$ cat src/rtl/matmul_seq_ctrl_pkg.sv
// Shared types for the sequential matrix-multiply controller: FSM state encoding
// and helpers for the flat row-major packed matrix port format.
package matmul_seq_ctrl_pkg;

  typedef enum logic [1:0] {
    ST_IDLE = 2'd0,
    ST_RUN  = 2'd1,
    ST_DONE = 2'd2
  } state_t;

  // Index width for a loop counter spanning 0..dim-1 (at least one bit).
  function automatic int unsigned idx_width(input int unsigned dim);
    return (dim > 1) ? $clog2(dim) : 1;
  endfunction

endpackage

$ cat src/rtl/matmul_seq_ctrl_mac_unit.sv
// Combinational multiply-accumulate step: acc_out = (clear ? 0 : acc_in) + a*b.
// MATMUL_SAT_EN selects unsigned saturation; otherwise the sum wraps modulo 2^bitlength.
module mac_unit #(
  parameter int bitlength = 8
) (
  input  logic [bitlength-1:0] a,
  input  logic [bitlength-1:0] b,
  input  logic [bitlength-1:0] acc_in,
  input  logic                 clear,
  output logic [bitlength-1:0] acc_out
);

  logic [bitlength-1:0]   base;
  logic [2*bitlength-1:0] prod;

  always_comb begin
    base = clear ? '0 : acc_in;
    prod = a * b;
  end

`ifdef MATMUL_SAT_EN
  logic [2*bitlength:0] sum;

  // A clamped base equals the maximum, so any further add re-clamps: stays saturated.
  always_comb begin
    sum = {1'b0, prod} + {{(bitlength+1){1'b0}}, base};
    if (sum > {{(bitlength+1){1'b0}}, {bitlength{1'b1}}}) begin
      acc_out = '1;
    end else begin
      acc_out = sum[bitlength-1:0];
    end
  end
`else
  always_comb begin
    acc_out = base + prod[bitlength-1:0];
  end
`endif

endmodule

$ cat src/rtl/matmul_seq_ctrl.sv
// Sequential C = A x B controller: latches A/B on start, walks the i/j/k loop nest
// with one shared MAC per cycle, and presents C under a valid/ready handshake.
module matmul_seq_ctrl
  import matmul_seq_ctrl_pkg::*;
#(
  parameter int bitlength = 8,
  parameter int M1_D1     = 3,
  parameter int M1_D2     = 4,
  parameter int M2_D2     = 2
) (
  input  logic                                 clk,
  input  logic                                 rst_n,
  input  logic                                 start,
  output logic                                 start_ready,
  input  logic [M1_D1*M1_D2*bitlength-1:0]     AI,
  input  logic [M1_D2*M2_D2*bitlength-1:0]     BI,
  output logic                                 busy,
  output logic                                 out_valid,
  input  logic                                 out_ready,
  output logic [M1_D1*M2_D2*bitlength-1:0]     CO
);

  localparam int unsigned IW = idx_width(M1_D1);
  localparam int unsigned KW = idx_width(M1_D2);
  localparam int unsigned JW = idx_width(M2_D2);

  localparam logic [IW-1:0] I_LAST = IW'(M1_D1 - 1);
  localparam logic [KW-1:0] K_LAST = KW'(M1_D2 - 1);
  localparam logic [JW-1:0] J_LAST = JW'(M2_D2 - 1);

  state_t state, state_nx;

  logic [bitlength-1:0] a_r [M1_D1][M1_D2];
  logic [bitlength-1:0] b_r [M1_D2][M2_D2];
  logic [bitlength-1:0] c_r [M1_D1][M2_D2];

  // Loop counters are zero-based here; i=j=k=1 of the loop nest maps to 0.
  logic [IW-1:0]        i;
  logic [KW-1:0]        k;
  logic [JW-1:0]        j;
  logic [bitlength-1:0] acc;
  logic [bitlength-1:0] mac_out;
  logic                 i_last, j_last, k_last;

  always_comb begin
    i_last = (i == I_LAST);
    j_last = (j == J_LAST);
    k_last = (k == K_LAST);
  end

  mac_unit #(
    .bitlength(bitlength)
  ) u_mac (
    .a      (a_r[i][k]),
    .b      (b_r[k][j]),
    .acc_in (acc),
    .clear  (k == '0),
    .acc_out(mac_out)
  );

  always_ff @(posedge clk) begin
    if (!rst_n) begin
      state <= ST_IDLE;
      i     <= '0;
      j     <= '0;
      k     <= '0;
      acc   <= '0;
      for (int unsigned r = 0; r < M1_D1; r++)
        for (int unsigned c = 0; c < M1_D2; c++)
          a_r[r][c] <= '0;
      for (int unsigned r = 0; r < M1_D2; r++)
        for (int unsigned c = 0; c < M2_D2; c++)
          b_r[r][c] <= '0;
      for (int unsigned r = 0; r < M1_D1; r++)
        for (int unsigned c = 0; c < M2_D2; c++)
          c_r[r][c] <= '0;
    end else begin
      state <= state_nx;
      case (state)
        ST_IDLE: begin
          if (start) begin
            for (int unsigned r = 0; r < M1_D1; r++)
              for (int unsigned c = 0; c < M1_D2; c++)
                a_r[r][c] <= AI[(r*M1_D2+c)*bitlength +: bitlength];
            for (int unsigned r = 0; r < M1_D2; r++)
              for (int unsigned c = 0; c < M2_D2; c++)
                b_r[r][c] <= BI[(r*M2_D2+c)*bitlength +: bitlength];
            i <= '0;
            j <= '0;
            k <= '0;
          end
        end
        ST_RUN: begin
          acc <= mac_out;
          if (k_last) begin
            c_r[i][j] <= mac_out;
            k         <= '0;
            if (j_last) begin
              j <= '0;
              i <= i_last ? '0 : i + IW'(1);
            end else begin
              j <= j + JW'(1);
            end
          end else begin
            k <= k + KW'(1);
          end
        end
        default: ;
      endcase
    end
  end

  always_comb begin
    state_nx    = state;
    start_ready = 1'b0;
    busy        = 1'b0;
    out_valid   = 1'b0;
    case (state)
      ST_IDLE: begin
        start_ready = 1'b1;
        if (start) state_nx = ST_RUN;
      end
      ST_RUN: begin
        busy = 1'b1;
        if (i_last && j_last && k_last) state_nx = ST_DONE;
      end
      ST_DONE: begin
        out_valid = 1'b1;
        if (out_ready) state_nx = ST_IDLE;
      end
      default: state_nx = ST_IDLE;
    endcase
  end

  always_comb begin
    CO = '0;
    for (int unsigned r = 0; r < M1_D1; r++)
      for (int unsigned c = 0; c < M2_D2; c++)
        CO[(r*M2_D2+c)*bitlength +: bitlength] = c_r[r][c];
  end

endmodule

$ cat config.mk
export PLATFORM = asap7
export DESIGN_NAME = matmul_seq_ctrl
export DESIGN_NICKNAME = d
export VERILOG_FILES = /design/src/rtl/matmul_seq_ctrl_pkg.sv /design/src/rtl/matmul_seq_ctrl_mac_unit.sv /design/src/rtl/matmul_seq_ctrl.sv
export SDC_FILE = /design/constraint.sdc
export NUM_CORES = 1
export LEC_CHECK = 0
export ABC_AREA = 1
export BUFFER_PORTS_ARGS = -buffer_cell BUFx2_ASAP7_75t_R
export CAP_MARGIN = 0
export CORE_AREA = 1 1 25.3 18.3
export CORNER = BC
export CTS_CLUSTER_DIAMETER = 40
export CTS_CLUSTER_SIZE = 40
export DETAILED_ROUTE_END_ITERATION = 16
export DIE_AREA = 0 0 26.3 19.3
export PLACE_DENSITY_LB_ADDON = 0.25
export SLEW_MARGIN = 20
export SYNTH_ARGS = -nofsm -noshare
export SYNTH_HDL_FRONTEND = slang
export SYNTH_HIERARCHICAL = 1
export SYNTH_MINIMUM_KEEP_SIZE = 0
export SYNTH_SLANG_ARGS = --single-unit
$ cat constraint.sdc
# times in ps, capacitances in fF
create_clock -name clk -period 480 [get_ports clk]
set_clock_uncertainty 10 [all_clocks]
set_input_delay 96 -clock clk [delete_from_list [all_inputs] [get_ports clk]]
set_output_delay 96 -clock clk [all_outputs]
set_load 2 [all_outputs]
$ cat asap7_excerpts/config.mk
# Excerpt of asap7/config.mk
# The design's config.mk overrides what is set with ?=.
export DONT_USE_CELLS          = *x1p*_ASAP7* *xp*_ASAP7*
export DONT_USE_CELLS          += SDF* ICG*
export MIN_ROUTING_LAYER       ?= M2
export MIN_CLK_ROUTING_LAYER   ?= M4
export MAX_ROUTING_LAYER       ?= M7
$ cat asap7_excerpts/tech.lef
# Excerpt of asap7/lef/asap7_tech_1x_201209.lef
LAYER M1
  TYPE ROUTING ;
  DIRECTION VERTICAL ;
  PITCH 0.036 ;
  WIDTH 0.018 ;
END M1
LAYER M2
  TYPE ROUTING ;
  DIRECTION HORIZONTAL ;
  WIDTH 0.018 ;
  PITCH 0.045 0.036 ;
END M2
LAYER M3
  TYPE ROUTING ;
  DIRECTION VERTICAL ;
  PITCH 0.036 ;
  WIDTH 0.018 ;
END M3
LAYER M4
  TYPE ROUTING ;
  DIRECTION HORIZONTAL ;
  PITCH 0.048 ;
  WIDTH 0.024 ;
END M4
LAYER M5
  TYPE ROUTING ;
  DIRECTION VERTICAL ;
  PITCH 0.048 ;
  WIDTH 0.024 ;
END M5
LAYER M6
  TYPE ROUTING ;
  DIRECTION HORIZONTAL ;
  PITCH 0.064 ;
  WIDTH 0.032 ;
END M6
LAYER M7
  TYPE ROUTING ;
  DIRECTION VERTICAL ;
  PITCH 0.064 ;
  WIDTH 0.032 ;
  TYPE ROUTING ;
  DIRECTION VERTICAL ;
END M7
# Excerpt of asap7/lef/asap7sc7p5t_28_R_1x_220121a.lef
SITE asap7sc7p5t
  CLASS CORE ;
  SIZE 0.054 BY 0.270 ;
END asap7sc7p5t
$ cat asap7_excerpts/setRC.tcl
# Excerpt of asap7/setRC.tcl
# Resistance in kohm and capacitance in fF, per um of wire. Final timing uses extracted values instead.
set_layer_rc -layer M2 -resistance 4.62311E-02 -capacitance 1.84542E-01
set_layer_rc -layer M3 -resistance 3.63251E-02 -capacitance 1.53955E-01
set_layer_rc -layer M4 -resistance 2.03083E-02 -capacitance 1.89434E-01
set_layer_rc -layer M5 -resistance 1.93005E-02 -capacitance 1.71593E-01
set_layer_rc -layer M6 -resistance 1.18619E-02 -capacitance 1.76146E-01
set_layer_rc -layer M7 -resistance 1.25311E-02 -capacitance 1.47030E-01
set_wire_rc -signal -resistance 3.23151E-02 -capacitance 1.73323E-01
set_wire_rc -clock -resistance 5.13971E-02 -capacitance 1.44549E-01
$ cat asap7_excerpts/cells.lib
/* An excerpt, not the whole library; the values are those that the flow read. It holds, for a
   selection of cell families, the type with the most instances after synthesis of the first run.
   Some cells of the worst setup path after layout of the first run are included. Some of that
   path's arcs have their delay table, with only the index points near the path's slews and loads.
   Of an arc's conditions, only those that set its delay on the path are kept. Units and nominal
   conditions, the same in each file, are given once. Other cells, attributes and tables are
   omitted. */
/* asap7/lib/NLDM/asap7sc7p5t_AO_RVT_FF_nldm_211120.lib.gz */
library (asap7sc7p5t_AO_RVT_FF_nldm_211120) {
  delay_model : table_lookup;
  capacitive_load_unit (1,ff);
  leakage_power_unit : "1pW";
  time_unit : "1ps";
  voltage_unit : "1V";
  nom_temperature : 0;
  nom_voltage : 0.77;
  operating_conditions (PVT_0P77V_0C) {
    process : 1;
    temperature : 0;
    voltage : 0.77;
  }
  cell (AO22x1_ASAP7_75t_R) {
    area : 0.13122;
    leakage_power () {
      value : 71.8776;
    }
    pin (Y) {
      direction : output;
      function : "(A1 * A2) + (B1 * B2)";
      max_capacitance : 46.08;
    }
    pin (A1) {
      direction : input;
      capacitance : 0.415121;
    }
    pin (A2) {
      direction : input;
      capacitance : 0.451093;
    }
    pin (B1) {
      direction : input;
      capacitance : 0.439486;
    }
    pin (B2) {
      direction : input;
      capacitance : 0.466129;
    }
  }
}
/* asap7/lib/NLDM/asap7sc7p5t_INVBUF_RVT_FF_nldm_220122.lib.gz */
library (asap7sc7p5t_INVBUF_RVT_FF_nldm_211120) {
  lu_table_template (delay_template_7x7_x1) {
    variable_1 : input_net_transition;
    variable_2 : total_output_net_capacitance;
  }
  cell (INVx1_ASAP7_75t_R) {
    area : 0.04374;
    leakage_power () {
      value : 32.6162;
    }
    pin (Y) {
      direction : output;
      function : "!A";
      max_capacitance : 46.08;
      timing () {
        related_pin : "A";
        timing_sense : negative_unate;
        timing_type : combinational;
        cell_fall (delay_template_7x7_x1) {
          index_1 ("20, 40");
          index_2 ("0.72, 1.44, 2.88, 5.76");
          values ( \
            "7.4414, 10.1602, 14.3589, 21.2492", \
            "9.35102, 13.0167, 18.6943, 27.2499" \
          );
        }
      }
    }
    pin (A) {
      direction : input;
      capacitance : 0.683716;
    }
  }
}
/* asap7/lib/NLDM/asap7sc7p5t_OA_RVT_FF_nldm_211120.lib.gz */
library (asap7sc7p5t_OA_RVT_FF_nldm_211120) {
  cell (OAI21x1_ASAP7_75t_R) {
    area : 0.11664;
    leakage_power () {
      value : 91.5746;
    }
    pin (Y) {
      direction : output;
      function : "(!A1 * !A2) + (!B)";
      max_capacitance : 46.08;
    }
    pin (A1) {
      direction : input;
      capacitance : 1.23921;
    }
    pin (A2) {
      direction : input;
      capacitance : 1.07892;
    }
    pin (B) {
      direction : input;
      capacitance : 1.37889;
    }
  }
}
/* asap7/lib/NLDM/asap7sc7p5t_SIMPLE_RVT_FF_nldm_211120.lib.gz */
library (asap7sc7p5t_SIMPLE_RVT_FF_nldm_250407) {
  lu_table_template (delay_template_7x7) {
    variable_1 : input_net_transition;
    variable_2 : total_output_net_capacitance;
  }
  cell (FAx1_ASAP7_75t_R) {
    area : 0.20412;
    pin (CON) {
      direction : output;
      function : "(!A * !B) + (!A * !CI) + (!B * !CI)";
      max_capacitance : 46.08;
    }
    pin (SN) {
      direction : output;
      function : "(A * B * !CI) + (A * !B * CI) + (!A * B * CI) + (!A * !B * !CI)";
      max_capacitance : 46.08;
      timing () {
        related_pin : "CON";
        timing_sense : negative_unate;
        timing_type : combinational_fall;
        when : "(A * B * !CI)";
        cell_fall (delay_template_7x7) {
          index_1 ("10, 20, 40, 80");
          index_2 ("0.72, 1.44, 2.88");
          values ( \
            "8.70379, 11.0591, 15.6481", \
            "10.9948, 13.9784, 18.8342", \
            "13.8285, 17.8343, 24.2401", \
            "17.2182, 22.5335, 31.1232" \
          );
        }
      }
    }
    pin (A) {
      direction : input;
      capacitance : 2.04328;
    }
    pin (B) {
      direction : input;
      capacitance : 2.24198;
    }
    pin (CI) {
      direction : input;
      capacitance : 1.65129;
    }
  }
  cell (NAND2x2_ASAP7_75t_R) {
    area : 0.1458;
    pin (Y) {
      direction : output;
      function : "(!A) + (!B)";
      max_capacitance : 92.16;
      timing () {
        related_pin : "A";
        timing_sense : negative_unate;
        timing_type : combinational;
        cell_rise (delay_template_7x7) {
          index_1 ("5, 10, 20");
          index_2 ("1.44, 2.88, 5.76");
          values ( \
            "7.70223, 9.71987, 13.6363", \
            "9.34862, 11.3785, 15.3199", \
            "12.2252, 14.6549, 18.7669" \
          );
        }
      }
    }
    pin (A) {
      direction : input;
      capacitance : 2.09909;
    }
    pin (B) {
      direction : input;
      capacitance : 2.22176;
    }
  }
  cell (NOR2x1_ASAP7_75t_R) {
    area : 0.08748;
    cell_leakage_power : 45.8729;
    leakage_power () {
      value : 45.8729;
    }
    pin (Y) {
      direction : output;
      function : "(!A * !B)";
      max_capacitance : 46.08;
    }
    pin (A) {
      direction : input;
      capacitance : 1.08944;
    }
    pin (B) {
      direction : input;
      capacitance : 1.10419;
    }
  }
  cell (XOR2x2_ASAP7_75t_R) {
    area : 0.16038;
    pin (Y) {
      direction : output;
      function : "(A * !B) + (!A * B)";
      max_capacitance : 92.16;
      timing () {
        related_pin : "A";
        timing_sense : non_unate;
        timing_type : combinational;
        cell_rise (delay_template_7x7) {
          index_1 ("5, 10");
          index_2 ("1.44, 2.88, 5.76");
          values ( \
            "23.4709, 26.0977, 30.5693", \
            "24.9618, 27.5928, 32.0635" \
          );
        }
      }
    }
    pin (A) {
      direction : input;
      capacitance : 0.995826;
    }
    pin (B) {
      direction : input;
      capacitance : 1.08174;
    }
  }
}
/* asap7/lib/NLDM/asap7sc7p5t_SEQ_RVT_FF_nldm_220123.lib */
library (asap7sc7p5t_SEQ_RVT_FF_nldm_220123) {
  cell (DFFHQNx1_ASAP7_75t_R) {
    area : 0.2916;
    leakage_power () {
      value : 150.698;
    }
    pin (QN) {
      direction : output;
      function : "IQN";
      max_capacitance : 46.08;
    }
    pin (CLK) {
      direction : input;
      capacitance : 0.52201;
    }
    pin (D) {
      direction : input;
      capacitance : 0.62135;
    }
    ff (IQN,IQNN) {
      clocked_on : "CLK";
      next_state : "!D";
    }
  }
}
# After elaboration in Yosys (flattened, before gate mapping)
# Memories as Yosys holds them, arrays and structs flattened. A register that Yosys moved wholly into a read port is not among the register bits.
# Index checks and enable logic that the tools add are counted.
[classes]
eq_ne = 9
mul = 1
n_bitwise = 22
n_lt_le_gt_ge = 3
addsub = 4
n_mux = 63
reduce_logical = 11
[op_table]
columns = ["operator", "n"]
rows = [
  ["$mux 8", 27],
  ["$mux 16", 3],
  ["$mux 2", 13],
  ["$or 1x1->1", 20],
  ["$bmux 8 s2", 1],
  ["$reduce_or 16->1", 1],
  ["$mux 1", 14],
  ["$ne 2x2->1 const B", 5],
  ["$add 8x8->8", 1],
  ["$demux 8 s1", 1],
  ["$mul 8x8->8", 1],
  ["$pmux 2 s2", 2],
  ["$eq 2x2->1 const B", 3],
  ["$pmux 2 s3", 1],
  ["$reduce_and 3->1", 2],
  ["$add 2x1->2 const B", 2],
  ["$logic_not 2->1", 2],
  ["$reduce_and 4->1", 1],
  ["$ge 3x3->1 const B", 1],
  ["$logic_and 1x1->1", 3],
  ["$not 2->3", 1],
  ["$eq 2x1->1 const B", 1],
  ["$ge 2x2->1 const B", 1],
  ["$lt 2x1->1 const B", 1],
  ["other kinds (5)", 5],
]
[word_totals]
register_bits = 15
ramBits = 208
output_inout_bits = 51
mem_count = 3
elab_cells = 121
inputBits = 164
[mem_list]
columns = ["memory", "words", "width", "read_ports", "rd_ports_with_merged_regs", "write_ports", "line_no", "rtl"]
rows = [
  ["a_r", 3, 32, 1, 1, 3, "matmul_seq_ctrl.sv:33", "logic [bitlength-1:0] a_r [M1_D1][M1_D2];"],
  ["b_r", 4, 16, 1, 1, 4, "matmul_seq_ctrl.sv:34", "logic [bitlength-1:0] b_r [M1_D2][M2_D2];"],
  ["c_r", 3, 16, 3, 0, 3, "matmul_seq_ctrl.sv:35", "logic [bitlength-1:0] c_r [M1_D1][M2_D2];"],
]

# Longest topological paths before layout
# Gate-level depths: netlist of the first run.
[logic_depth]
depth_word = 8
depth_mapped = 26
ltp_nobuf = 24

# Cells and area by module
# Netlist of the first run, hierarchy kept.
[by_module_without_submodules]
columns = ["module", "instances", "seq_area_each_um2", "cells_per_inst", "area_per_inst_um2"]
rows = [
  ["matmul_seq_ctrl", 1, 66.193, 1112, 147.768],
  ["mac_unit", 1, 0.000, 179, 20.208],
]

# Least setup slack after synthesis of the first run
# OpenSTA, ideal clock, no wires.
[synth_path]
path_type = "register to register"
start = "register (tool-made name)"
end = "register acc[7]"
path_stages_with_launch = 25
setup_slack_ps = -45.9
arrival_ps = 500.9
path_buffers = 3
period_less_slack_ps = 525.9
setup_time_ps = 15.1
path_cell_list = "DFFHQNx1 -> INVx1 -> BUFx2 -> BUFx2 -> NOR2x1 -> OAI21x1 -> AOI21x1 -> OAI21x1 -> NAND2x1 -> BUFx6f -> NAND2x1 -> XNOR2x2 -> AO32x1 -> FAx1 -> FAx1 -> INVx1 -> FAx1 -> XNOR2x2 -> XOR2x2 -> XNOR2x2 -> NOR2x1 -> OAI21x1 -> NAND2x2 -> OA21x2 -> OA21x2"
[synth_rtl]
columns = ["item", "line_no", "rtl"]
rows = [
  ["to (signal assigned)", "matmul_seq_ctrl.sv:94", "acc <= mac_out;"],
  ["to (decl)", "matmul_seq_ctrl.sv:41", "logic [bitlength-1:0] acc;"],
]

# Use of the excerpt's cells after synthesis of the first run
[synth_cells_by_type]
columns = ["cell_type", "n", "area_um2"]
rows = [
  ["INVx1", 263, 11.504],
  ["DFFHQNx1", 227, 66.193],
  ["AO22x1", 161, 21.126],
  ["OAI21x1", 91, 10.614],
  ["NOR2x1", 88, 7.698],
  ["XOR2x2", 21, 3.368],
  ["FAx1", 16, 3.266],
  ["NAND2x2", 11, 1.604],
  ["other types (26)", 413, 42.603],
  ["total", 1291, 167.976],
]

# Slew, load and delay along the final worst setup path of the first run
# Extracted parasitics: loads include the wires, and delays are computed at the effective capacitance, not at the whole load.
[layout_launch]
path_type = "register to register"
launch_clock_arrival_ps = 61.9
[layout_arcs]
columns = ["cell_type", "arc", "edges", "wire_delay_in_ps", "input_transition_ps", "fanout", "load_fF", "arc_delay_ps"]
rows = [
  ["DFFHQNx1", "CLK->QN", "rise->rise", 0.0, 24.4, 2, 3.71, 49.9],
  ["BUFx6f", "A->Y", "rise->rise", 0.6, 31.4, 5, 9.51, 20.6],
  ["BUFx6f", "A->Y", "rise->rise", 0.8, 14.3, 5, 5.89, 15.5],
  ["BUFx4f", "A->Y", "rise->rise", 0.3, 9.5, 2, 3.46, 14.0],
  ["NOR2x2", "A->Y", "rise->fall", 0.5, 8.8, 1, 1.42, 8.0],
  ["OAI21x1", "A1->Y", "fall->rise", 0.1, 10.5, 1, 2.23, 13.0],
  ["AOI21x1", "A2->Y", "rise->fall", 0.6, 19.2, 1, 1.40, 9.8],
  ["OAI21x1", "A1->Y", "fall->rise", 0.2, 12.5, 1, 2.03, 13.2],
  ["NAND2x1", "A->Y", "rise->fall", 0.4, 18.4, 4, 3.26, 13.2],
  ["AND2x2", "A->Y", "fall->fall", 0.5, 19.0, 1, 2.08, 20.4],
  ["FAx1", "A->CON", "fall->rise", 0.1, 9.4, 2, 1.82, 21.0],
  ["FAx1", "CON->SN", "rise->fall", 0.0, 35.5, 1, 0.93, 14.3],
  ["(+2 left out)", "-", "-", "-", "-", "-", "-", "-"],
  ["FAx1", "B->CON", "rise->fall", 0.2, 12.0, 1, 1.11, 15.8],
  ["FAx1", "CON->SN", "fall->rise", 0.0, 28.6, 1, 0.86, 15.2],
  ["INVx1", "A->Y", "rise->fall", 0.1, 32.0, 1, 1.89, 13.3],
  ["FAx1", "CI->CON", "fall->rise", 0.2, 17.2, 1, 1.14, 19.4],
  ["XNOR2x2", "B->Y", "rise->fall", 0.1, 32.0, 1, 1.19, 28.8],
  ["XOR2x2", "A->Y", "fall->rise", 0.1, 8.1, 2, 2.13, 25.6],
  ["XNOR2x2", "B->Y", "rise->fall", 0.2, 11.2, 2, 2.64, 28.1],
  ["OAI21x1", "B->Y", "fall->rise", 0.2, 11.7, 1, 1.65, 7.7],
  ["NAND3x1", "A->Y", "rise->fall", 0.2, 17.1, 1, 2.22, 11.3],
  ["NAND2x2", "A->Y", "fall->rise", 0.3, 16.7, 3, 4.48, 15.6],
  ["OA21x2", "A2->Y", "rise->rise", 0.2, 20.3, 1, 0.74, 18.1],
  ["OA21x2", "B->Y", "rise->rise", 0.1, 8.2, 1, 0.74, 15.6],
]
[layout_path_end]
arrival_ps = 540.6
t_required_ps = 522.7
setup_slack_ps = -17.9

==> results by group, run 1 <==
Status
  – Status: finished, violations left
  – Failing checks: negative setup slack

Route
  – DR pass1 iterations: 4
  – Vias/cell: 6.93
  – M3 Wirelength: 1670 um
  – Vias post-DR: 11,700
  – Number of remaining DRC errors: 0
  – DRT iter0 DRCs: 179
  – Antenna Nets Post-Route: 0
  – M4 WL post-DR: 292 um
  – Wire length on M2: 1750 um
  – Post-Route WL: 3910 um
  – Detailed-route wire length per cell: 2.33 um

STA
  – Final-report max-slew violation count: 0
  – Rel. slew slack: 58.7%
  – Achievable Freq: 2010 MHz
  – Setup WS post-layout: -17.9 ps
  – Worst-Margin Slew: 132 ps
  – RSZ-0062 raised after global routing: true
  – Min Tclk post-route: 498 ps
  – Post-route clock period utilization: 104%
  – Fin. Hold Viols: 0
  – Setup_tns: -124 ps
  – Final setup vio count: 16

Layout
  – Ant. Diodes: 0
  – Leading cell type in the layout, fill and taps excluded: INVx1
  – Fraction of layout cells with a size suffix above 1: 31.0%
  – Final Util: 48.0%
  – Final instance area: 198 um^2
  – Most frequent cells in the layout: INVx1 (257), DFFHQNx1 (226), BUFx2 (215), AO22x1 (161), OAI21x1 (91)
  – Post-layout nets: 1,737
  – Area of the multi-input gates: 84.7 um^2
  – Area Overhead vs Synth: 17.8%
  – # fillers: 2,166
  – FF+latch area: 66.2 um^2

Synthesis
  – Synth Flop Type: DFFHQNx1
  – Post-Syn Area: 168 um^2
  – Adder-cell share of the synthesized area: 1.94%
  – Seq/Total Area, Yosys: 39.4%
  – Compound-gate portion of the synthesized area: 29.8%
  – Asr flop ratio synth: 0%
  – Mapped Nets: 1,471
  – Synth warnings: 34
  – Synth cell types: 34
  – Mapped Cells: 1,291
  – Post-synthesis sequential element count: 227
  – Simple-Gate Fraction of Synth Area: 15.5%
  – Syn_area_per_cell: 0.130 um^2
  – Main combinational cell family by area after synthesis: compound AO/OA/AOI/OAI gates
  – XOR/XNOR Fraction of Synth Area: 2.59%

GRT
  – Vias in the first global route: 11,100
  – Total track usage: 9.23%
  – Global-route wire length before repair: 5980 um
  – Total gr overflow: 0
  – Largest net degree at the start of global routing: 161

Floorplan
  – Core area: 412 um^2
  – Initial Util: 40.7%
  – Die Area: 508 um^2
  – Die height: 19.3 um
  – Boundary Pins: 215
  – Die X: 26.3 um
  – Rows: 63

Critical path
  – CP peak stage delay: 50 ps
  – Crit path capture type: flip-flop
  – Critical path launch point type: flip-flop
  – Largest delay share family, worst path: XOR/XNOR gates
  – CP bufs+invs: 5
  – Critical path fanouts, max: 5
  – Crit path DAT: 541 ps
  – Critical path class: reg2reg
  – Crit-path cells: BUFx6f, BUFx6f, BUFx4f, NOR2x2, OAI21x1, AOI21x1, OAI21x1, NAND2x1, AND2x2, FAx1, BUFx3, XOR2x2, FAx1, INVx1, FAx1, XNOR2x2, XOR2x2, XNOR2x2, OAI21x1, NAND3x1, NAND2x2, OA21x2, OA21x2
  – CP max-delay cell: DFFHQNx1
  – Data required, critical path: 523 ps

Clock network
  – H-tree depth: 1
  – CTS root buf: BUFx8
  – CTS Sinks: 227
  – Clock Latency Late Sink: 63 ps
  – CTS Buf Count: 9
  – Hold buffer count at cts: 0
  – Clk slew on worst S/H paths: 24 ps
  – TritonCTS clock tree: built
  – CTS max path bufs: 3

Place
  – Pre-CTS worst setup slack: -18.1 ps
  – Placer congestion estimate: 0.571
  – Dpl hpwl: 3090 um
  – Post-DP Area: 191 um^2
  – Port-buffer cells: 214

Worst hold path
  – Min-Delay Path Class: reg2reg

Power
  – Peak supply drop: 4.36 mV
  – Cell area power density: 7330 nW/um^2
  – Static leakage: 124 nW
  – Power, Total: 1.45 mW

Flow run
  – Max_cap viols: 0
==> final timing paths <==
kind,startpoint,endpoint,slack (ps),depth (start not counted)
hold reg to reg,c_r[0][14]$_SDFFCE_PN0P_,c_r[0][14]$_SDFFCE_PN0P_,24,1
setup / recovery,flip-flop,acc[7]$_SDFFE_PN0P_,-18,23
hold / removal,c_r[0][14]$_SDFFCE_PN0P_,c_r[0][14]$_SDFFCE_PN0P_,24,1
setup reg to reg,flip-flop,acc[7]$_SDFFE_PN0P_,-18,23
==> metrics by stage <==
stage / hold slack (ps) / instances
2_1_floorplan: 23.4 / 1291
3_3_place_gp: 24.4 / 1654
3_5_place_dp: 24.5 / 1654
4_1_cts: 24.8 / 1674
5_1_grt: 25.9 / 1683
6_report: 24.4 / 1683
==> layer usage <==
| layer | share of wire, % | global-route usage [%] | vias up |
|---|---|---|---|
| M1 | - | - | 4690 |
| M2 | 45 | 23.4 | 6309 |
| M3 | 43 | 16.6 | 519 |
| M4 | 7.5 | 2.69 | 148 |
| M5 | 5.2 | 2.62 | 0 |
| M6 | 0 | 0 | 0 |
| M7 | 0 | 0 | - |
==> synthesized netlist by cell type, types with 16 or more instances <==
| master | number | share of area [%] |
|---|---|---|
| BUFx2 | 45 | 2.0 |
| INVx1 | 263 | 6.8 |
| OAI21x1 | 91 | 6.3 |
| OR3x1 | 21 | 1.1 |
| OAI22x1 | 32 | 2.8 |
| FAx1 | 16 | 1.9 |
| NAND2x1 | 72 | 3.7 |
| AO21x1 | 37 | 1.9 |
| AND2x2 | 40 | 2.1 |
| XOR2x2 | 21 | 2.0 |
| AOI21x1 | 58 | 4.0 |
| AO22x1 | 161 | 13 |
| DFFHQNx1 | 227 | 39 |
| BUFx3 | 24 | 1.2 |
| OA21x2 | 17 | 1.0 |
| NOR2x1 | 88 | 4.6 |
==> final cells by class <==
class / instances / share of cell area (%)
multi-input cells: 719 / 42.8
flip-flops and latches: 227 / 33.5
repair buffers: 330 / 14.3
inverters: 270 / 6.09
well taps: 126 / 1.86
clock buffers: 10 / 1.27
clock inverters: 1 / 0.206
==> where the power goes <==
part           switching, mW  total [mW]  internal, mW
registers             0.0263       0.783         0.757
logic                  0.150       0.285         0.135
clock network          0.230       0.381         0.151
==> kinds of logic (layout without fill, tap and decap cells) <==
group | Yosys count | in the layout
flip-flops | 227 | 227
adder cells (fa/ha/maj) | 16 | 16
buffers and inverters | 345 | 611
AND/OR/NAND/NOR | 266 | 266
XOR/XNOR | 27 | 27
AO/OA/AOI/OAI | 410 | 410
==> flip-flops by register name, indices dropped and copies added (netlist names), named ones only <==
name,cells
j,1
a_r,96
b_r,64
k,2
c_r,48
acc,8
i,2
state,2
==> timing repair <==
item / in CTS / in global routing
setup buffers: 7 / 5
gates cloned: 2 / 2
setup endpoints to repair: 18 / 21
endpoints found under the hold margin: 0 / 0
resized for setup: 15 / 22
pin swaps: 8 / 17
(Power assumes the default switching activity.)
==> inputs of run 2 (changes only) <==
--- a/config.mk
+++ b/config.mk
@@ -9,15 +9,13 @@
 export BUFFER_PORTS_ARGS = -buffer_cell BUFx2_ASAP7_75t_R
 export CAP_MARGIN = 0
-export CORE_AREA = 1 1 25.3 18.3
+export CORE_AREA = 1 1 25.6 18.5
 export CORNER = BC
 export CTS_CLUSTER_DIAMETER = 40
 export CTS_CLUSTER_SIZE = 40
 export DETAILED_ROUTE_END_ITERATION = 16
-export DIE_AREA = 0 0 26.3 19.3
+export DIE_AREA = 0 0 26.6 19.5
 export PLACE_DENSITY_LB_ADDON = 0.25
 export SLEW_MARGIN = 20
 export SYNTH_ARGS = -nofsm -noshare
 export SYNTH_HDL_FRONTEND = slang
-export SYNTH_HIERARCHICAL = 1
-export SYNTH_MINIMUM_KEEP_SIZE = 0
 export SYNTH_SLANG_ARGS = --single-unit
==> constraint.sdc (replaced) <==
# times in ps, capacitances in fF
create_clock -name clk -period 480 [get_ports clk]
set_clock_uncertainty 10 [all_clocks]
set_input_delay 24 -clock clk [delete_from_list [all_inputs] [get_ports clk]]
set_output_delay 24 -clock clk [all_outputs]
set_load 2 [all_outputs]
==> results by group, run 2 <==
STA
  – Min Tclk post-route: 490 ps
  – Fin. Hold Viols: 4
  – Post-route clock period utilization: 102%
  – Worst Hold Slack: -3.05 ps
  – Worst-Margin Slew: 182 ps
  – Final setup vio count: 10
  – Rel. slew slack: 43.0%
  – RSZ-0062 raised after global routing: true
  – Achievable Freq: 2040 MHz
  – Setup WS post-layout: -9.62 ps
  – Final-report max-slew violation count: 0

Power
  – Cell area power density: 6470 nW/um^2
  – Internal power: 1.13 mW
  – Sw Ratio: 28.7%
  – Peak supply drop: 3.73 mV
  – Net switching power: 0.456 mW
  – Sequential share of power: 49.0%
  – Comb pwr share: 27.1%
  – Static leakage: 156 nW
  – Clock Power Share: 23.9%

Layout
  – # fillers: 2,115
  – Biggest regs: a_r x96, b_r x64, c_r x48
  – Most frequent cells in the layout: BUFx2 (830), INVx1 (270), DFFHQNx1 (226), AO22x1 (193), NAND2x1 (121)
  – Largest register FFs: 96
  – Area of the multi-input gates: 86.9 um^2
  – Fraction of layout cells with a size suffix above 1: 48.4%
  – Top reg by flops: a_r
  – Post-layout nets: 2,416
  – Ant. Diodes: 0
  – Leading cell type in the layout, fill and taps excluded: BUFx2
  – FF+latch area: 66.2 um^2
  – Area Overhead vs Synth: 43.0%

Floorplan
  – Die height: 19.5 um
  – Core area: 425 um^2
  – Boundary Pins: 215
  – Initial Util: 40.4%
  – Rows: 64
  – Die X: 26.6 um
  – Die Area: 519 um^2

Critical path
  – Crit path DAT: 529 ps
  – Critical path launch point type: flip-flop
  – Critical path class: reg2reg
  – CP peak stage delay: 46 ps
  – Crit-path cells: BUFx4f, NAND2x1, AOI21x1, OA21x2, OAI21x1, AOI21x1, XOR2x2, XOR2x2, FAx1, BUFx3, FAx1, INVx1, FAx1, INVx1, NOR2x1, NOR3x1, BUFx3, NOR3x1, OAI21x1, NAND3x1, NAND2x2, OAI21x1
  – Data required, critical path: 519 ps
  – CP max-delay cell: DFFHQNx1
  – Critical path fanouts, max: 19
  – Crit path capture type: flip-flop

Route
  – Number of remaining DRC errors: 0
  – Vias post-DR: 15,400
  – Post-Route WL: 4810 um
  – Vias/cell: 6.51
  – DRT iter0 DRCs: 269
  – Detailed-route wire length per cell: 2.03 um
  – DR pass1 iterations: 4
  – Antenna Nets Post-Route: 0

GRT
  – Global-route wire length before repair: 6780 um
  – Total track usage: 10.2%
  – Total gr overflow: 0
  – Vias in the first global route: 13,200
  – Largest net degree at the start of global routing: 161

Synthesis
  – Mapped Nets: 1,523
  – Top cells by area, synth: DFFHQNx1 (39%), AO22x1 (15%), INVx1 (7.0%)
  – Synth top cells by count: INVx1 (274), DFFHQNx1 (227), AO22x1 (193), NAND2x1 (127), NOR2x1 (84)
  – Synth warnings: 2
  – Asr flop ratio synth: 0%
  – Synth cell types: 37
  – Synth top area share: 38.6%
  – Synth Flop Type: DFFHQNx1
  – Post-synthesis sequential element count: 227
  – Area leader, netlist: DFFHQNx1
  – Mapped Cells: 1,344
  – Syn_area_per_cell: 0.128 um^2
  – Seq/Total Area, Yosys: 38.6%
  – Post-Syn Area: 172 um^2
  – Top-count cell post-synth: INVx1

Clock network
  – Clk slew on worst S/H paths: 30 ps
  – CTS Sinks: 227
  – H-tree depth: 1
  – Clock Latency Late Sink: 63 ps
  – TritonCTS clock tree: built
  – CTS root buf: BUFx8
  – CTS max path bufs: 3
  – CTS Buf Count: 9

Worst hold path
  – Min-Delay Path Class: in2reg
  – Hold Startpoint: AI[57]

Place
  – Dpl hpwl: 3230 um
  – Port-buffer cells: 214
  – Pre-CTS worst setup slack: -13.0 ps
  – Placer congestion estimate: 0.580

Flow run
  – Max_cap viols: 0

Status
  – Failing checks: negative hold slack, negative setup slack
  – Status: finished, violations left
[run 2: changes by cell type in the layout (fill, tap and decap cells not counted), moves of 15 or more]
cell and change:
AND3x1 +15, NAND2x1 +54, OR3x1 -15, AOI21x1 +17, OAI21x1 -19, OAI22x1 -28
AO22x1 +32, BUFx2 +615
[run 2: per-stage QoR]
stage                     power (mW)  util (%)  setup TNS, ps  instances  cell area (um^2)
final                           1.59      57.8          -61.9       2364               245
after global routing            1.63      57.8           -254       2364               245
after CTS                       1.53      52.8              0       2082               224
after detailed placement        1.10      45.4           -122       1696               193
after global placement          1.10      45.4          -89.7       1696               193
after floorplan                 1.02         -           -131       1344               172
[run 2: cell families after synthesis]
| kind of cell | count (synthesis) | synth area share [%] |
|---|---|---|
| AOI/OAI and AO/OA | 428 | 29.9 |
| xor gates and xnor gates | 28 | 2.63 |
| adders and majority gates | 17 | 1.94 |
| buffers and inverters | 353 | 11.1 |
| DFF | 227 | 38.6 |
| and+or+nand+nor | 291 | 15.9 |
[run 2: timing repair]
action	in CTS	in global routing
gates cloned	2	2
endpoints found under the setup margin	11	21
setup buffers	26	13
pin swaps	22	20
hold endpoints to repair	173	157
gates resized for setup	18	5
hold buffers	348	266
[run 2: power by group through the flow]
stage          combinational, mW  sequential [mW]  clock, mW
5_1_grt                    0.449            0.780      0.398
6_report                   0.431            0.778      0.379
2_1_floorplan              0.220            0.802          0
3_3_place_gp               0.296            0.806          0
4_1_cts                    0.373            0.779      0.382
3_5_place_dp               0.297            0.805          0
[run 2: layout make-up]
cell class              instances  area share (%)
inverters                     284            5.26
flip-flops and latches        227            27.0
clock inverters                 1           0.166
clock buffers                   9           0.998
repair inverters                1          0.0475
well taps                     128            1.52
multi-input cells             764            35.4
repair buffers                950            29.6
[run 2: critical path, delay by kind of cell (launching register included)]
| family | cells | cell delay [ps] |
|---|---|---|
| AND/OR/NAND/NOR | 6 | 98 |
| buffers and inverters | 5 | 91 |
| adder cells (fa/ha/maj) | 3 | 85 |
| AO/OA/AOI/OAI | 6 | 76 |
| XOR/XNOR | 2 | 53 |
| flip-flops | 1 | 46 |
[run 2: per-layer routing]
layer  wire length (um)  vias to the layer above  GRT usage [%]
M1                    -                     6131              -
M2                 1920                     8220           25.3
M3                 2320                      855           19.7
M4                  366                      185           2.17
M5                  193                        0           2.41
M6                    0                        0              0
M7                    0                        -              0
[run 2: path summary, 6_finish.rpt]
path                              end  slack [ps]  cells past startpoint
min reg2reg       acc[4]$_SDFFE_PN0P_          29                      1
min           a_r[1][1]$_SDFFCE_PN0P_          -3                      5
max          c_r[1][15]$_SDFFCE_PN0P_         -10                     22
max reg2reg  c_r[1][15]$_SDFFCE_PN0P_         -10                     22
==> inputs of run 3 (changes only) <==
Settings changed: RECOVER_POWER set to 50, TNS_END_PERCENT set to 30.
==> results by group, run 3 (synthesized netlist as in run 2, its figures left out) <==
Worst hold path
  – Min-Delay Path Class: in2reg

Layout
  – Ant. Diodes: 0
  – Post-layout nets: 2,418
  – # fillers: 2,124
  – Area Overhead vs Synth: 43.1%
  – Fraction of layout cells with a size suffix above 1: 48.4%
  – Leading cell type in the layout, fill and taps excluded: BUFx2
  – Biggest regs: a_r x96, b_r x64, c_r x48
  – Top reg by flops: a_r
  – Largest register FFs: 96
  – Most frequent cells in the layout: BUFx2 (841), INVx1 (270), DFFHQNx1 (225), AO22x1 (193), NAND2x1 (121)

Critical path
  – Critical path class: reg2reg
  – Critical path launch point type: flip-flop
  – Crit path capture type: flip-flop
  – Crit path DAT: 525 ps
  – Data required, critical path: 518 ps
  – Critical path fanouts, max: 10
  – R2r setup slk: -7 ps

Floorplan
  – Initial Util: 40.4%
  – Rows: 64
  – Die height: 19.5 um
  – Core area: 425 um^2
  – Die X: 26.6 um
  – Die Area: 519 um^2
  – Boundary Pins: 215

Flow run
  – Max_cap viols: 0

Power
  – Power, Total: 1.59 mW
  – Static leakage: 156 nW
  – Peak supply drop: 3.58 mV
  – Cell area power density: 6480 nW/um^2

Clock network
  – CTS Sinks: 227
  – CTS root buf: BUFx8
  – TritonCTS clock tree: built
  – CTS max path bufs: 3
  – CTS Buf Count: 9
  – Clock Latency Late Sink: 63 ps
  – Clk slew on worst S/H paths: 21 ps
  – H-tree depth: 1

Place
  – Dpl hpwl: 3360 um
  – Port-buffer cells: 214
  – Placer congestion estimate: 0.576

GRT
  – Vias in the first global route: 13,300
  – Busiest grt layer: M2
  – Largest net degree at the start of global routing: 84
  – GR Layer Usage M3: 20.1%
  – Total gr overflow: 0
  – GRT M2 Usage: 25.3%
  – M4 Use GR: 2.16%
  – Global-route wire length before repair: 6850 um
  – Total track usage: 10.3%

Route
  – Antenna Nets Post-Route: 0
  – Vias post-DR: 15,400
  – DRT iter0 DRCs: 259
  – DR pass1 iterations: 4
  – Vias/cell: 6.53
  – Number of remaining DRC errors: 0
  – Detailed-route wire length per cell: 2.05 um
  – Post-Route WL: 4860 um

Status
  – Failing checks: negative setup slack
  – Status: finished, violations left

STA
  – Post-route clock period utilization: 101%
  – Rel. slew slack: 16.4%
  – Worst-Margin Slew: 267 ps
  – Achievable Freq: 2050 MHz
  – Min Tclk post-route: 487 ps
  – Final-report max-slew violation count: 0
  – Setup_tns: -36.0 ps
  – RSZ-0062 raised after global routing: true
  – Fin. Hold Viols: 0
  – Final setup vio count: 7
  – Setup WS post-layout: -6.74 ps
run 3: routing by layer:
metal / vias up / share of wire (%) / wire (um)
M1: 6133 / - / -
M2: 8278 / 40 / 1950
M3: 844 / 48 / 2320
M4: 187 / 7.9 / 385
M5: 0 / 4.1 / 201
M6: 0 / 0 / 0
M7: - / 0 / 0
run 3: repair_timing:
item / in CTS / in global routing
hold endpoints to repair: 173 / 164
pin swaps: 13 / 15
gates resized for setup: 12 / 8
hold buffers: 348 / 278
cloned: 0 / 2
setup endpoints to repair: 20 / 27
setup buffers: 11 / 14
run 3: critical path, stage by stage, from the launching register on:
cell and delay, ps:
DFFHQNx1 57, BUFx6f 26, NAND2x1 19, AO21x1 16
OAI21x1 8, OAI21x1 16, NAND2x1 18, AND2x4 20
AO32x1 27, FAx1 45, FAx1 26, XOR2x2 37
BUFx3 15, NOR2x1 8, OAI21x1 12, NAND3x1 9
NAND2x1 13, XOR2x2 30, NAND3x1 9, NAND3x1 16
NAND2x2 18, OAI21x1 12
run 3: worst paths after layout:
path                       startpoint                 endpoint  depth (start not counted)
setup / recovery    k[0]$_SDFFE_PN0P_      c_r[2][7]$_DFFE_PP_                         21
hold / removal                  BI[9]  b_r[0][1]$_SDFFCE_PN0P_                          5
setup reg to reg    k[0]$_SDFFE_PN0P_      c_r[2][7]$_DFFE_PP_                         21
hold reg to reg   acc[4]$_SDFFE_PN0P_      acc[4]$_SDFFE_PN0P_                          1
run 3: metrics by stage:
stage	hold WS (ps)	instances	util (%)	setup slack (ps)	area, um^2
3_5_place_dp	28.1	1703	45.6	-17.6	194
2_1_floorplan	16.6	1344	-	-19.4	172
6_report	2.39	2366	57.8	-6.74	246
5_1_grt	-1.09	2366	57.8	-22.5	246
4_1_cts	-37.6	2072	52.6	-6.27	223
3_3_place_gp	27.6	1703	45.6	-11.7	194
run 3: cell type report:
| class | instances | area (um^2) | area share (%) |
|---|---|---|---|
| Clock buffer | 9 | 2.45 | 0.998 |
| Inverter | 284 | 12.8 | 5.23 |
| Clock inverter | 1 | 0.408 | 0.166 |
| Sequential cell | 227 | 66.2 | 27.0 |
| Timing Repair Buffer | 953 | 72.9 | 29.7 |
| Multi-Input combinational cell | 764 | 86.9 | 35.4 |
| Tap cell | 128 | 3.73 | 1.52 |
run 3: power by group:
| part | switching [mW] | internal (mW) |
|---|---|---|
| Clock | 0.231 | 0.148 |
| Sequential | 0.0219 | 0.757 |
| Combinational | 0.204 | 0.229 |
| Total | 0.457 | 1.13 |
